**config.mk**
```make
export PLATFORM = asap7
export DESIGN_NAME = regfile_seq
export DESIGN_NICKNAME = d
export VERILOG_FILES = /design/src/rtl/regseq_pkg.sv /design/src/rtl/regseq_ptr_cache.sv /design/src/rtl/regfile_seq.sv
export SDC_FILE = /design/constraint.sdc
export NUM_CORES = 1
export LEC_CHECK = 0
export BUFFER_PORTS_ARGS = -buffer_cell BUFx2_ASAP7_75t_R
export CORE_MARGIN = 2
export CORE_UTILIZATION = 48
export CORNER = TC
export CTS_CLUSTER_DIAMETER = 5
export DETAILED_ROUTE_END_ITERATION = 8
export PLACE_DENSITY = 0.78
export SLEW_MARGIN = 0
export SYNTH_ARGS = -nofsm -noshare
export SYNTH_HDL_FRONTEND = slang
export SYNTH_HIERARCHICAL = 1
export SYNTH_MINIMUM_KEEP_SIZE = 0
export SYNTH_SLANG_ARGS = --single-unit
```
**constraint.sdc**
```tcl
# times in ps, capacitances in fF
create_clock -name CLK -period 563 [get_ports CLK]
set_input_delay 112.6 -clock CLK [delete_from_list [all_inputs] [get_ports CLK]]
set_output_delay 112.6 -clock CLK [all_outputs]
set_load 2 [all_outputs]
```
**src/rtl/regseq_pkg.sv**
```systemverilog
// regseq_pkg: shared types and constants for the register-file sequencer.
//   op_e     request opcode (WRITE / MOV / READ / reserved)
//   state_e  sequencer FSM state
//   MOV_DEST_IDX  register implicitly written by a MOV (the register file wires MOV to r7)
package regseq_pkg;

    localparam int unsigned DEFAULT_REG_W = 8;
    localparam int unsigned DEFAULT_IDX_W = 3;
    localparam int unsigned MOV_DEST_IDX  = 7;

    typedef enum logic [1:0] {
        OP_WRITE = 2'd0,
        OP_MOV   = 2'd1,
        OP_READ  = 2'd2,
        OP_RSVD  = 2'd3
    } op_e;

    typedef enum logic [1:0] {
        StIdle,
        StSetSrc,
        StSetDest,
        StExec
    } state_e;

    // Ops that go through the src/dest pointer-load cycles.
    function automatic logic needs_ptrs(op_e op);
        return (op == OP_WRITE) || (op == OP_READ);
    endfunction

endpackage

```
**src/rtl/regseq_ptr_cache.sv**
```systemverilog
// regseq_ptr_cache: shadow copy of the register file's src and dest pointers.
// Ports:
//   CLK, RST_N          clock, async active-low reset (clears both valid bits)
//   ptr_inval           external pointer change; clears both valid bits, wins over updates
//   upd_src / upd_dest  load src_idx / dest_idx into the shadow and mark it valid
//   src_idx / dest_idx  index to compare against (and to load on update)
//   src_hit / dest_hit  shadow is valid, equal to the index, and not being invalidated
module regseq_ptr_cache
    import regseq_pkg::*;
#(
    parameter int unsigned IDX_W = DEFAULT_IDX_W
) (
    input  logic             CLK,
    input  logic             RST_N,
    input  logic             ptr_inval,
    input  logic             upd_src,
    input  logic             upd_dest,
    input  logic [IDX_W-1:0] src_idx,
    input  logic [IDX_W-1:0] dest_idx,
    output logic             src_hit,
    output logic             dest_hit
);

    logic [IDX_W-1:0] src_q, dest_q;
    logic             src_v_q, dest_v_q;

    // A same-cycle ptr_inval means the real pointer may already differ, so no hit.
    assign src_hit  = src_v_q && (src_q == src_idx) && !ptr_inval;
    assign dest_hit = dest_v_q && (dest_q == dest_idx) && !ptr_inval;

    always_ff @(posedge CLK or negedge RST_N) begin
        if (!RST_N) begin
            src_q    <= '0;
            dest_q   <= '0;
            src_v_q  <= 1'b0;
            dest_v_q <= 1'b0;
        end else if (ptr_inval) begin
            src_v_q  <= 1'b0;
            dest_v_q <= 1'b0;
        end else begin
            if (upd_src) begin
                src_q   <= src_idx;
                src_v_q <= 1'b1;
            end
            if (upd_dest) begin
                dest_q   <= dest_idx;
                dest_v_q <= 1'b1;
            end
        end
    end

endmodule

```
**src/rtl/regfile_seq.sv**
```systemverilog
// regfile_seq: turns one (dest, src, rt) request into register-file pointer-load cycles
// followed by a single execute cycle.
// Optional feature: define REGSEQ_PTR_CACHE_EN to skip pointer loads that would rewrite
// a pointer the register file already holds.
// Ports:
//   CLK, RST_N                    clock, async active-low reset
//   req_valid / req_ready         request handshake (ready only in idle)
//   req_op, req_dest, req_src,
//   req_rt, req_data              request fields, latched on accept
//   alu_result                    ALU output, forwarded as write data in a WRITE execute
//   ptr_inval                     external pointer change (used only with the cache)
//   REGWRITE, SETSRC, SETDEST,
//   MOV, rt_index, write_value    register file controls
//   done, op_err                  execute-cycle pulses (op_err for the reserved op)
module regfile_seq
    import regseq_pkg::*;
#(
    parameter int unsigned REG_W = DEFAULT_REG_W,
    parameter int unsigned IDX_W = DEFAULT_IDX_W
) (
    input  logic             CLK,
    input  logic             RST_N,
    input  logic             req_valid,
    output logic             req_ready,
    input  logic [1:0]       req_op,
    input  logic [IDX_W-1:0] req_dest,
    input  logic [IDX_W-1:0] req_src,
    input  logic [IDX_W-1:0] req_rt,
    input  logic [REG_W-1:0] req_data,
    input  logic [REG_W-1:0] alu_result,
    input  logic             ptr_inval,
    output logic             REGWRITE,
    output logic             SETSRC,
    output logic             SETDEST,
    output logic             MOV,
    output logic [IDX_W-1:0] rt_index,
    output logic [REG_W-1:0] write_value,
    output logic             done,
    output logic             op_err
);

    state_e           state_q;
    op_e              op_q;
    logic [IDX_W-1:0] dest_q, src_q, rt_q;
    logic [REG_W-1:0] data_q;
    logic             src_hit, dest_hit;

`ifdef REGSEQ_PTR_CACHE_EN
    logic [IDX_W-1:0] cmp_src, cmp_dest;

    // In idle the hit decision is for the incoming request; afterwards for the latched one.
    assign cmp_src  = (state_q == StIdle) ? req_src : src_q;
    assign cmp_dest = (state_q == StIdle) ? req_dest : dest_q;

    regseq_ptr_cache #(
        .IDX_W (IDX_W)
    ) u_ptr_cache (
        .CLK      (CLK),
        .RST_N    (RST_N),
        .ptr_inval(ptr_inval),
        .upd_src  (state_q == StSetSrc),
        .upd_dest (state_q == StSetDest),
        .src_idx  (cmp_src),
        .dest_idx (cmp_dest),
        .src_hit  (src_hit),
        .dest_hit (dest_hit)
    );
`else
    logic unused_ptr_inval;

    assign unused_ptr_inval = ptr_inval;
    assign src_hit          = 1'b0;
    assign dest_hit         = 1'b0;
`endif

    always_ff @(posedge CLK or negedge RST_N) begin
        if (!RST_N) begin
            state_q <= StIdle;
            op_q    <= OP_WRITE;
            dest_q  <= '0;
            src_q   <= '0;
            rt_q    <= '0;
            data_q  <= '0;
        end else begin
            unique case (state_q)
                StIdle: begin
                    if (req_valid) begin
                        op_q   <= op_e'(req_op);
                        dest_q <= req_dest;
                        src_q  <= req_src;
                        rt_q   <= req_rt;
                        data_q <= req_data;
                        if (!needs_ptrs(op_e'(req_op))) begin
                            state_q <= StExec;
                        end else if (!src_hit) begin
                            state_q <= StSetSrc;
                        end else if (!dest_hit) begin
                            state_q <= StSetDest;
                        end else begin
                            state_q <= StExec;
                        end
                    end
                end
                StSetSrc:  state_q <= dest_hit ? StExec : StSetDest;
                StSetDest: state_q <= StExec;
                StExec:    state_q <= StIdle;
                default:   state_q <= StIdle;
            endcase
        end
    end

    // Controls depend only on registered state and latched fields; alu_result passes
    // through in a WRITE execute because the ALU reads the freshly loaded pointers.
    always_comb begin
        req_ready   = 1'b0;
        REGWRITE    = 1'b0;
        SETSRC      = 1'b0;
        SETDEST     = 1'b0;
        MOV         = 1'b0;
        rt_index    = '0;
        write_value = '0;
        done        = 1'b0;
        op_err      = 1'b0;
        unique case (state_q)
            StIdle:    req_ready = 1'b1;
            StSetSrc: begin
                SETSRC   = 1'b1;
                rt_index = src_q;
            end
            StSetDest: begin
                SETDEST  = 1'b1;
                rt_index = dest_q;
            end
            StExec: begin
                done = 1'b1;
                unique case (op_q)
                    OP_WRITE: begin
                        REGWRITE    = 1'b1;
                        rt_index    = rt_q;
                        write_value = alu_result;
                    end
                    OP_MOV: begin
                        REGWRITE    = 1'b1;
                        MOV         = 1'b1;
                        write_value = data_q;
                    end
                    OP_READ:  rt_index = rt_q;
                    default:  op_err = 1'b1;
                endcase
            end
            default: req_ready = 1'b0;
        endcase
    end

endmodule

```
==> out/results.tsv, run 1 <==
metric	value	unit
P&R area growth vs syn	29.39	%
DR WL M4	33	um
Reg power frac	39.4	%
NumNets Final	209	
Post-DP HPWL	284.5	um
final hold vios	0	
die width	9.910	um
maximum vdd drop	7.544	mV
post-synthesis sequential element count	21	
Layout Utilization	65.61	%
Tmin final	383.9	ps
# H-tree levels	1	
Die Height	9.910	um
DR DRC count	0	
commonest non-fill, non-tap cell in the layout	BUFx2	
M2 wire length	115	um
crit path max-delay cell type	DFFASRHQNx1	
Setup TNS	0	ps
initial core utilization	50.71	%
startpoint types	flip-flop	
Clock Latency Late Sink	46	ps
# rows	21	
setup violators final	0	
CP Data Arrival Time	271	ps
postcts setup bufs	0	
Switch Pwr	97.76	uW
clk buf depth	2	
# hold bufs at CTS	0	
CP Max Fanout	9	
Synth Instances	113	
commonest non-fill, non-tap cells in the layout	50 x BUFx2, 22 x NOR2x1, 21 x DFFASRHQNx1, 21 x TIEHIx1	
post-synth top area share	47.48	%
# Max-Cap Violations	0	
CTS tree	built	
Total GRT Usage	4.521	%
DR vias	1251	
RSZ-0062 raised after global routing	no	
Tightest Pin Transition	96.25	ps
cell area after synthesis	16.77	um2
cts bufs inserted	3	
leakage	0.01416	uW
Slew Limit Headroom	69.92	%
Hold Crit Class	in2async	
Main synth FF type	DFFASRHQNx1	
WL M3	169	um
routability cong.	0.4654	
crit path capture type	primary output	
clk root buf	BUFx2	
post-synth cell types	24	
Buffers on Ports	47	
Syn Area/Cell	0.1484	um2
PwrDens	11660	mW/mm2
first-pass GRT wire length	577	um
Synth area leaders	DFFASRHQNx1 47%, NOR2x1 11%, AO21x2 6.1%, OA211x2 5.6%, AO21x1 5.2%	
Slew Viols, Final	0	
antenna-violating nets left	0	
Syn. warnings	32	
post-synthesis sequential area ratio	47.48	%
combinational share of power	50.3	%
ratio of final minimum period to clock period	68.18	%
Sw Share	38.65	%
# diodes	0	
drt wl/cell	1.603	um
largest net degree at the start of global routing	39	
I/O pins	49	
highest clock rate	2.605	GHz
Async SR Flop Fraction	100.0	%
number of global-route vias before repair	1189	
DRT Wirelength	351	um
internal cell power	155.2	uW
crit path kind	reg2out	
cells along the critical path	NOR2x2 > AND2x4 > OA211x2 > BUFx2	
Max stage delay on crit path	94	ps
CP required	450	ps
Starting DRT DRC Count	31	
Core Box Area	33.07	um2
Clock transition at path regs	34	ps
clock network fraction of total power	10.4	%
Vias/cell	5.712	
DRT Pass-1 Iters	2	
status	complete, no violations	
CTS Sinks	21	
top cell type by total area after synthesis	DFFASRHQNx1	
ratio of cells with drive above 1 in the final layout	43.50	%
clk_skew	2.777	ps
post-CTS sizing	0	
total global routing overflow	0	
die area	98.21	um2
[layout make-up]
cell class	count	area, um2
Clock buffer	4	0.4228
Tie cell	21	0.9185
Tap cell	42	1.225
Inverter	10	0.4520
Multi-Input combinational cell	74	7.290
Sequential cell	21	7.961
Timing Repair Buffer	47	3.426
Fill cell	206	11.37
[layer usage]
layer / share of wire (%) / track usage, %
M7: 0 / 0
M6: 0 / 0
M5: 9.4 / 3.085
M4: 9.4 / 1.639
M3: 48 / 9.048
M2: 33 / 8.476
[stage by stage]
step	setup slack [ps]	instances	hold slack [ps]	area (um2)	power (uW)
floorplan	256.5	133	73.53	17.64	208.4
global placement	242.0	215	77.05	21.27	226.7
detailed placement	237.5	215	77.89	21.27	229.2
CTS	178.8	219	70.21	21.70	254.7
global route	168.5	219	68.12	21.70	263.2
finish	179.1	219	69.10	21.70	252.9
[cells in the mapped netlist (2+ instances only)]
| cell type | number |
|---|---|
| AND2x2 | 3 |
| AO21x2 | 10 |
| NAND2x1 | 9 |
| DFFASRHQNx1 | 21 |
| BUFx2 | 2 |
| OA211x2 | 8 |
| BUFx12f | 2 |
| INVx1 | 9 |
| AND3x1 | 3 |
| AO221x1 | 2 |
| AO21x1 | 10 |
| NOR2x1 | 22 |
[kinds of logic (layout without fill, tap and decap cells)]
group | count (synthesis) | after routing | synth area share, %
compound gates | 33 | 33 | 20.61
simple gates | 41 | 41 | 22.87
other cells | 1 | 21 | 0.2609
flops | 21 | 21 | 47.48
buf+inv | 17 | 61 | 8.783
[worst paths after layout]
check,from,endpoint,slack [ps],cells past startpoint
max,state_q[1],write_value[4],179,4
min,RST_N,dest_q[1],69,1
max reg2reg,state_q[0],data_q[0],330,3
min reg2reg,rt_q[0],rt_q[0],76,2
max in group asynchronous,RST_N,src_q[0],467,1
min in group CLK,rt_q[0],rt_q[0],76,2
[power groups by stage]
stage,clock network (uW),logic (uW),registers [uW]
2_1_floorplan,0,114,94.1
3_3_place_gp,0,126,101
3_5_place_dp,0,128,101
4_1_cts,26.6,128,99.7
5_1_grt,27.7,134,101
6_report,26.2,127,99.6
[critical path, delay by kind of cell, from the launching register on]
kind	cells	cell delay (ps)
flops	1	94
buf+inv	1	23
compound gates	1	36
simple gates	2	69
[sequential cells by signal (all words and copies together) (netlist names)]
name	flops
data_q	8
dest_q	3
op_q	2
rt_q	3
src_q	3
state_q	2
(Power assumes the default switching activity.)
==> run 2: changes to the inputs <==
==> constraint.sdc (replaced) <==
# times in ps, capacitances in fF
create_clock -name CLK -period 400 [get_ports CLK]
set_input_delay 80 -clock CLK [delete_from_list [all_inputs] [get_ports CLK]]
set_output_delay 80 -clock CLK [all_outputs]
set_load 2 [all_outputs]
==> run 2 against run 1 <==
Against the previous run: hold slack lost 33 ps; first-iteration DRC count is 26% lower; critical path depth is the same; critical path type unchanged; largest power group unchanged; highest routed layer unchanged.
==> out/results.tsv, run 2 (same netlist as run 1, synthesis figures left out) <==
metric	value	unit
CTS tree	built	
drt wl/cell	1.571	um
Clock Latency Late Sink	47	ps
WP buf/inv	1	
commonest non-fill, non-tap cells in the layout	50 x BUFx2, 22 x NOR2x1, 21 x DFFASRHQNx1, 21 x TIEHIx1	
DR vias	1217	
CP required	320	ps
postcts setup bufs	0	
Post-DP HPWL	283.7	um
commonest non-fill, non-tap cell in the layout	BUFx2	
RSZ-0062 raised after global routing	no	
die area	98.21	um2
highest clock rate	2.871	GHz
# diodes	0	
area of the multi-input gates	7.290	um2
ratio of final minimum period to clock period	87.07	%
# hold bufs at CTS	0	
# H-tree levels	1	
CP Max Fanout	9	
routability cong.	0.4645	
Core Box Area	33.07	um2
antenna-violating nets left	0	
setup violators final	0	
status	complete, no violations	
# Max-Cap Violations	0	
PwrDens	16370	mW/mm2
I/O pins	49	
Starting DRT DRC Count	23	
NumNets Final	209	
Clock transition at path regs	34	ps
post-CTS sizing	0	
# fillers	191	
P&R area growth vs syn	29.39	%
final hold vios	0	
r2r endpoint	op_q[1]	
maximum vdd drop	9.733	mV
# rows	21	
DRT Pass-1 Iters	2	
crit path capture type	primary output	
cells along the critical path	NOR2x2 > AND2x4 > OA211x2 > BUFx2	
crit path max-delay cell type	DFFASRHQNx1	
family with the most delay on the worst path	flip-flops	
clk_skew	3.223	ps
total global routing overflow	0	
DR DRC count	0	
clk root buf	BUFx2	
leakage	0.01416	uW
die width	9.910	um
DRT Wirelength	344	um
CTS Sinks	21	
first-pass GRT wire length	572	um
Largest register FFs	8	
Vias/cell	5.557	
total power	355.2	uW
clk buf depth	2	
startpoint types	flip-flop	
Slew Viols, Final	0	
Hold Crit Class	in2async	
largest net degree at the start of global routing	39	
Largest Register	data_q	
FF/Latch Area	7.961	um2
Tightest Pin Transition	101.6	ps
crit path kind	reg2out	
setup slack, reg-to-reg	165	ps
ratio of cells with drive above 1 in the final layout	43.50	%
number of global-route vias before repair	1195	
CP Data Arrival Time	268	ps
cts bufs inserted	3	
Total GRT Usage	4.471	%
FF-to-FF path depth	3	
Die Height	9.910	um
Tmin final	348.3	ps
Max stage delay on crit path	94	ps
initial core utilization	50.71	%
Crit Reg-Reg Startpoint	state_q[0]	
Buffers on Ports	47	
Slew Limit Headroom	68.26	%
Setup TNS	0	ps
## run 2: cell counts in the layout (fill, tap and decap cells not counted)
Identical to the previous run, type by type.
## run 2: through the flow
step                cells  setup WS [ps]  utilization (%)  cell area, um2  hold WS, ps
finish                219          51.72            65.61           21.70        36.06
global route          219          40.55            65.61           21.70        35.93
CTS                   219          49.87            65.61           21.70        37.70
detailed placement    215          108.4            64.33           21.27        77.99
global placement      215          111.6            64.33           21.27        77.05
floorplan             133          126.1                -           17.64        58.84
## run 2: per-layer routing
metal | vias to the layer above | wire length [um] | global-route usage, %
M1 | 480 | - | -
M2 | 632 | 126 | 8.727
M3 | 71 | 161 | 8.768
M4 | 34 | 22 | 1.516
M5 | 0 | 33 | 3.001
M6 | 0 | 0 | 0
M7 | - | 0 | 0
## run 2: worst max path at each step
| stage | startpoint | to | slack (ps) | depth (start not counted) |
|---|---|---|---|---|
| finish | state_q[0] | write_value[4] | 52 | 4 |
| global route | state_q[0] | write_value[5] | 41 | 4 |
| CTS | state_q[0] | write_value[0] | 50 | 4 |
| detailed placement | state_q[0] | write_value[4] | 108 | 4 |
| global placement | state_q[1] | write_value[5] | 112 | 4 |
| floorplan | op_q[0] | write_value[6] | 126 | 4 |
## run 2: cell type report
cell class	instances	area share [%]
Multi-Input combinational cell	74	33.60
Tie cell	21	4.234
Sequential cell	21	36.69
Tap cell	42	5.645
Clock buffer	4	1.949
Inverter	10	2.083
Timing Repair Buffer	47	15.79
## run 2: report_power, final
part / internal (uW) / switching, uW / leakage (uW)
clock: 18.2 / 18.5 / 0.000512
sequential: 106 / 33.8 / 0.00362
combinational: 94.2 / 84.4 / 0.0100
total: 218 / 137 / 0.0142
==> run 3: changes to the inputs <==
--- a/config.mk
+++ b/config.mk
@@ -5,13 +5,14 @@
 export SDC_FILE = /design/constraint.sdc
 export NUM_CORES = 1
 export LEC_CHECK = 0
+export ABC_AREA = 1
 export BUFFER_PORTS_ARGS = -buffer_cell BUFx2_ASAP7_75t_R
 export CORE_MARGIN = 2
 export CORE_UTILIZATION = 48
 export CORNER = TC
 export CTS_CLUSTER_DIAMETER = 5
 export DETAILED_ROUTE_END_ITERATION = 8
-export PLACE_DENSITY = 0.78
+export PLACE_DENSITY = 0.76
 export SLEW_MARGIN = 0
 export SYNTH_ARGS = -nofsm -noshare
 export SYNTH_HDL_FRONTEND = slang
==> run 3 against run 2 <==
Against the previous run: combinational power is 30% higher; via count is 20% higher; highest routed layer unchanged; flip-flop and latch count stayed put; sequential share of layout area shrank 6.2 points; clock skew increased by 1.3 ps; hold slack gained 0.64 ps; design area up 20%; clock-buffer cell count did not move; wire length increased by 23%; non-clock buffer count is 2 higher; core utilization is 0.64 points lower; largest cell class is now multi-input combinational cells; first-iteration DRC count grew 39%.
==> out/results.tsv, run 3 <==
metric	value	unit
worst hold margin	36.70	ps
Synth Instances	161	
post-synthesis sequential area ratio	38.26	%
clk root buf	BUFx2	
Main synth FF type	DFFASRHQNx1	
PwrDens	14560	mW/mm2
DRT Wirelength	422	um
CP Max Fanout	9	
# fillers	242	
Synth area leaders	DFFASRHQNx1 38%, OAI21x1 21%, INVx1 8.2%, NAND2x1 8.0%, NAND3x1 6.9%	
DR vias	1462	
Vias/cell	5.336	
area of the multi-input gates	10.06	um2
crit path max-delay cell type	DFFASRHQNx1	
top cell type by total area after synthesis	DFFASRHQNx1	
status	complete, no violations	
Max stage delay on crit path	106	ps
Slew Viols, Final	0	
CTS Sinks	21	
Async SR Flop Fraction	100.0	%
Die Height	10.58	um
Tmin final	366.2	ps
Slew Limit Headroom	62.91	%
number of global-route vias before repair	1408	
FF/Latch Area	7.961	um2
antenna-violating nets left	0	
startpoint types	flip-flop	
clk buf depth	2	
DR DRC count	0	
Syn. warnings	32	
die width	10.58	um
Starting DRT DRC Count	32	
ratio of cells with drive above 1 in the final layout	28.51	%
simple-gate portion of the synthesized area	21.65	%
first-pass GRT wire length	694	um
Syn Area/Cell	0.1292	um2
clk_skew	4.486	ps
setup violators final	0	
crit path kind	reg2out	
post-synth cell types	19	
largest net degree at the start of global routing	22	
Core Box Area	40.24	um2
Total GRT Usage	4.816	%
cell area after synthesis	20.81	um2
cells along the critical path	NOR2x2 > INVx2 > AOI21x1 > BUFx2	
Tightest Pin Transition	118.7	ps
Setup TNS	0	ps
postcts setup bufs	0	
Buffers on Ports	47	
maximum vdd drop	4.584	mV
routability cong.	0.4981	
CP Data Arrival Time	286	ps
die area	112.0	um2
highest clock rate	2.731	GHz
Commonest cells post-synth	39 x INVx1, 38 x OAI21x1, 21 x DFFASRHQNx1	
# diodes	0	
CP required	320	ps
final hold vios	0	
busiest grt layer	M3	
GRT M3 Usage	10.28	%
# Max-Cap Violations	0	
WP buf/inv	2	
post-synthesis xor/xnor area fraction	0	%
drt wl/cell	1.540	um
# hold bufs at CTS	0	
compound-gate portion of the synthesized area	26.70	%
leakage	0.01619	uW
cts bufs inserted	3	
crit path capture type	primary output	
M4 GRT Util	1.884	%
commonest non-fill, non-tap cell in the layout	BUFx2	
DRT Pass-1 Iters	2	
total global routing overflow	0	
post-CTS sizing	0	
Placed Cells	270	
# H-tree levels	1	
count leader, synth	INVx1	
Largest Register	data_q	
commonest non-fill, non-tap cells in the layout	51 x BUFx2, 39 x INVx1, 38 x OAI21x1	
Hold Crit Class	in2async	
Post-DP HPWL	342.3	um
Largest register FFs	8	
Clock Latency Late Sink	47	ps
RSZ-0062 raised after global routing	no	
CTS tree	built	
Clock transition at path regs	37	ps
family with the most delay on the worst path	flip-flops	
GR Util M2	9.212	%
# rows	23	
initial core utilization	51.70	%
ratio of final minimum period to clock period	91.55	%
fin cells	274	
I/O pins	49	
post-synth top area share	38.26	%
main combinational cell family by area after synthesis	compound AO/OA/AOI/OAI gates	
post-synthesis sequential element count	21	
P&R area growth vs syn	25.65	%
adder-cell share of the synthesized area	0	%
NumNets Final	260	
[run 3: final timing paths]
check / startpoint / end / slack (ps) / depth (start not counted)
max in group asynchronous: RST_N / src_q[2] / 337 / 1
max: state_q[1] / write_value[3] / 34 / 4
max reg2reg: state_q[1] / dest_q[0] / 149 / 4
min in group CLK: req_rt[2] / rt_q[2] / 43 / 3
min reg2reg: dest_q[1] / dest_q[1] / 64 / 3
min: RST_N / dest_q[2] / 37 / 1
[run 3: through the flow]
stage          power [uW]  instance area (um2)  setup WS, ps  util, %
2_1_floorplan       317.4                21.68         156.3        -
3_3_place_gp        354.4                25.85         96.73    64.24
3_5_place_dp        357.1                25.85         93.78    64.24
4_1_cts             385.1                26.14         34.92    64.96
5_1_grt             399.3                26.14         24.69    64.96
6_report            380.6                26.14         33.81    64.96
[run 3: cells by family after synthesis]
| logic type | Yosys count |
|---|---|
| buffers and inverters | 49 |
| flip-flops | 21 |
| other | 1 |
| AO/OA/AOI/OAI | 48 |
| AND/OR/NAND/NOR | 42 |
[run 3: area by class of cell]
type / count / share of cell area (%)
multi-input combinational: 90 / 38.48
sequential: 21 / 30.45
timing repair buffer: 49 / 13.78
inverter: 43 / 7.529
tap: 46 / 5.131
tie: 21 / 3.514
clock buffer: 4 / 1.115
[run 3: layer usage]
layer,vias to the layer above,wire length (um)
M7,-,0
M6,0,0
M5,0,34
M4,35,33
M3,81,209
M2,743,144
M1,603,-
[run 3: where the power goes]
group,switching [uW],internal (uW),total (uW)
clock,18.9,10.2,29.1
sequential,16.5,102,118
combinational,154,79.6,233
[run 3: worst register-to-register path, delay by kind of cell (launching register included)]
kind                   cells  stage delay (ps)
AOI/OAI and AO/OA          2               40
buffers and inverters      1               51
DFF                        1              105
and+or+nand+nor            1               37
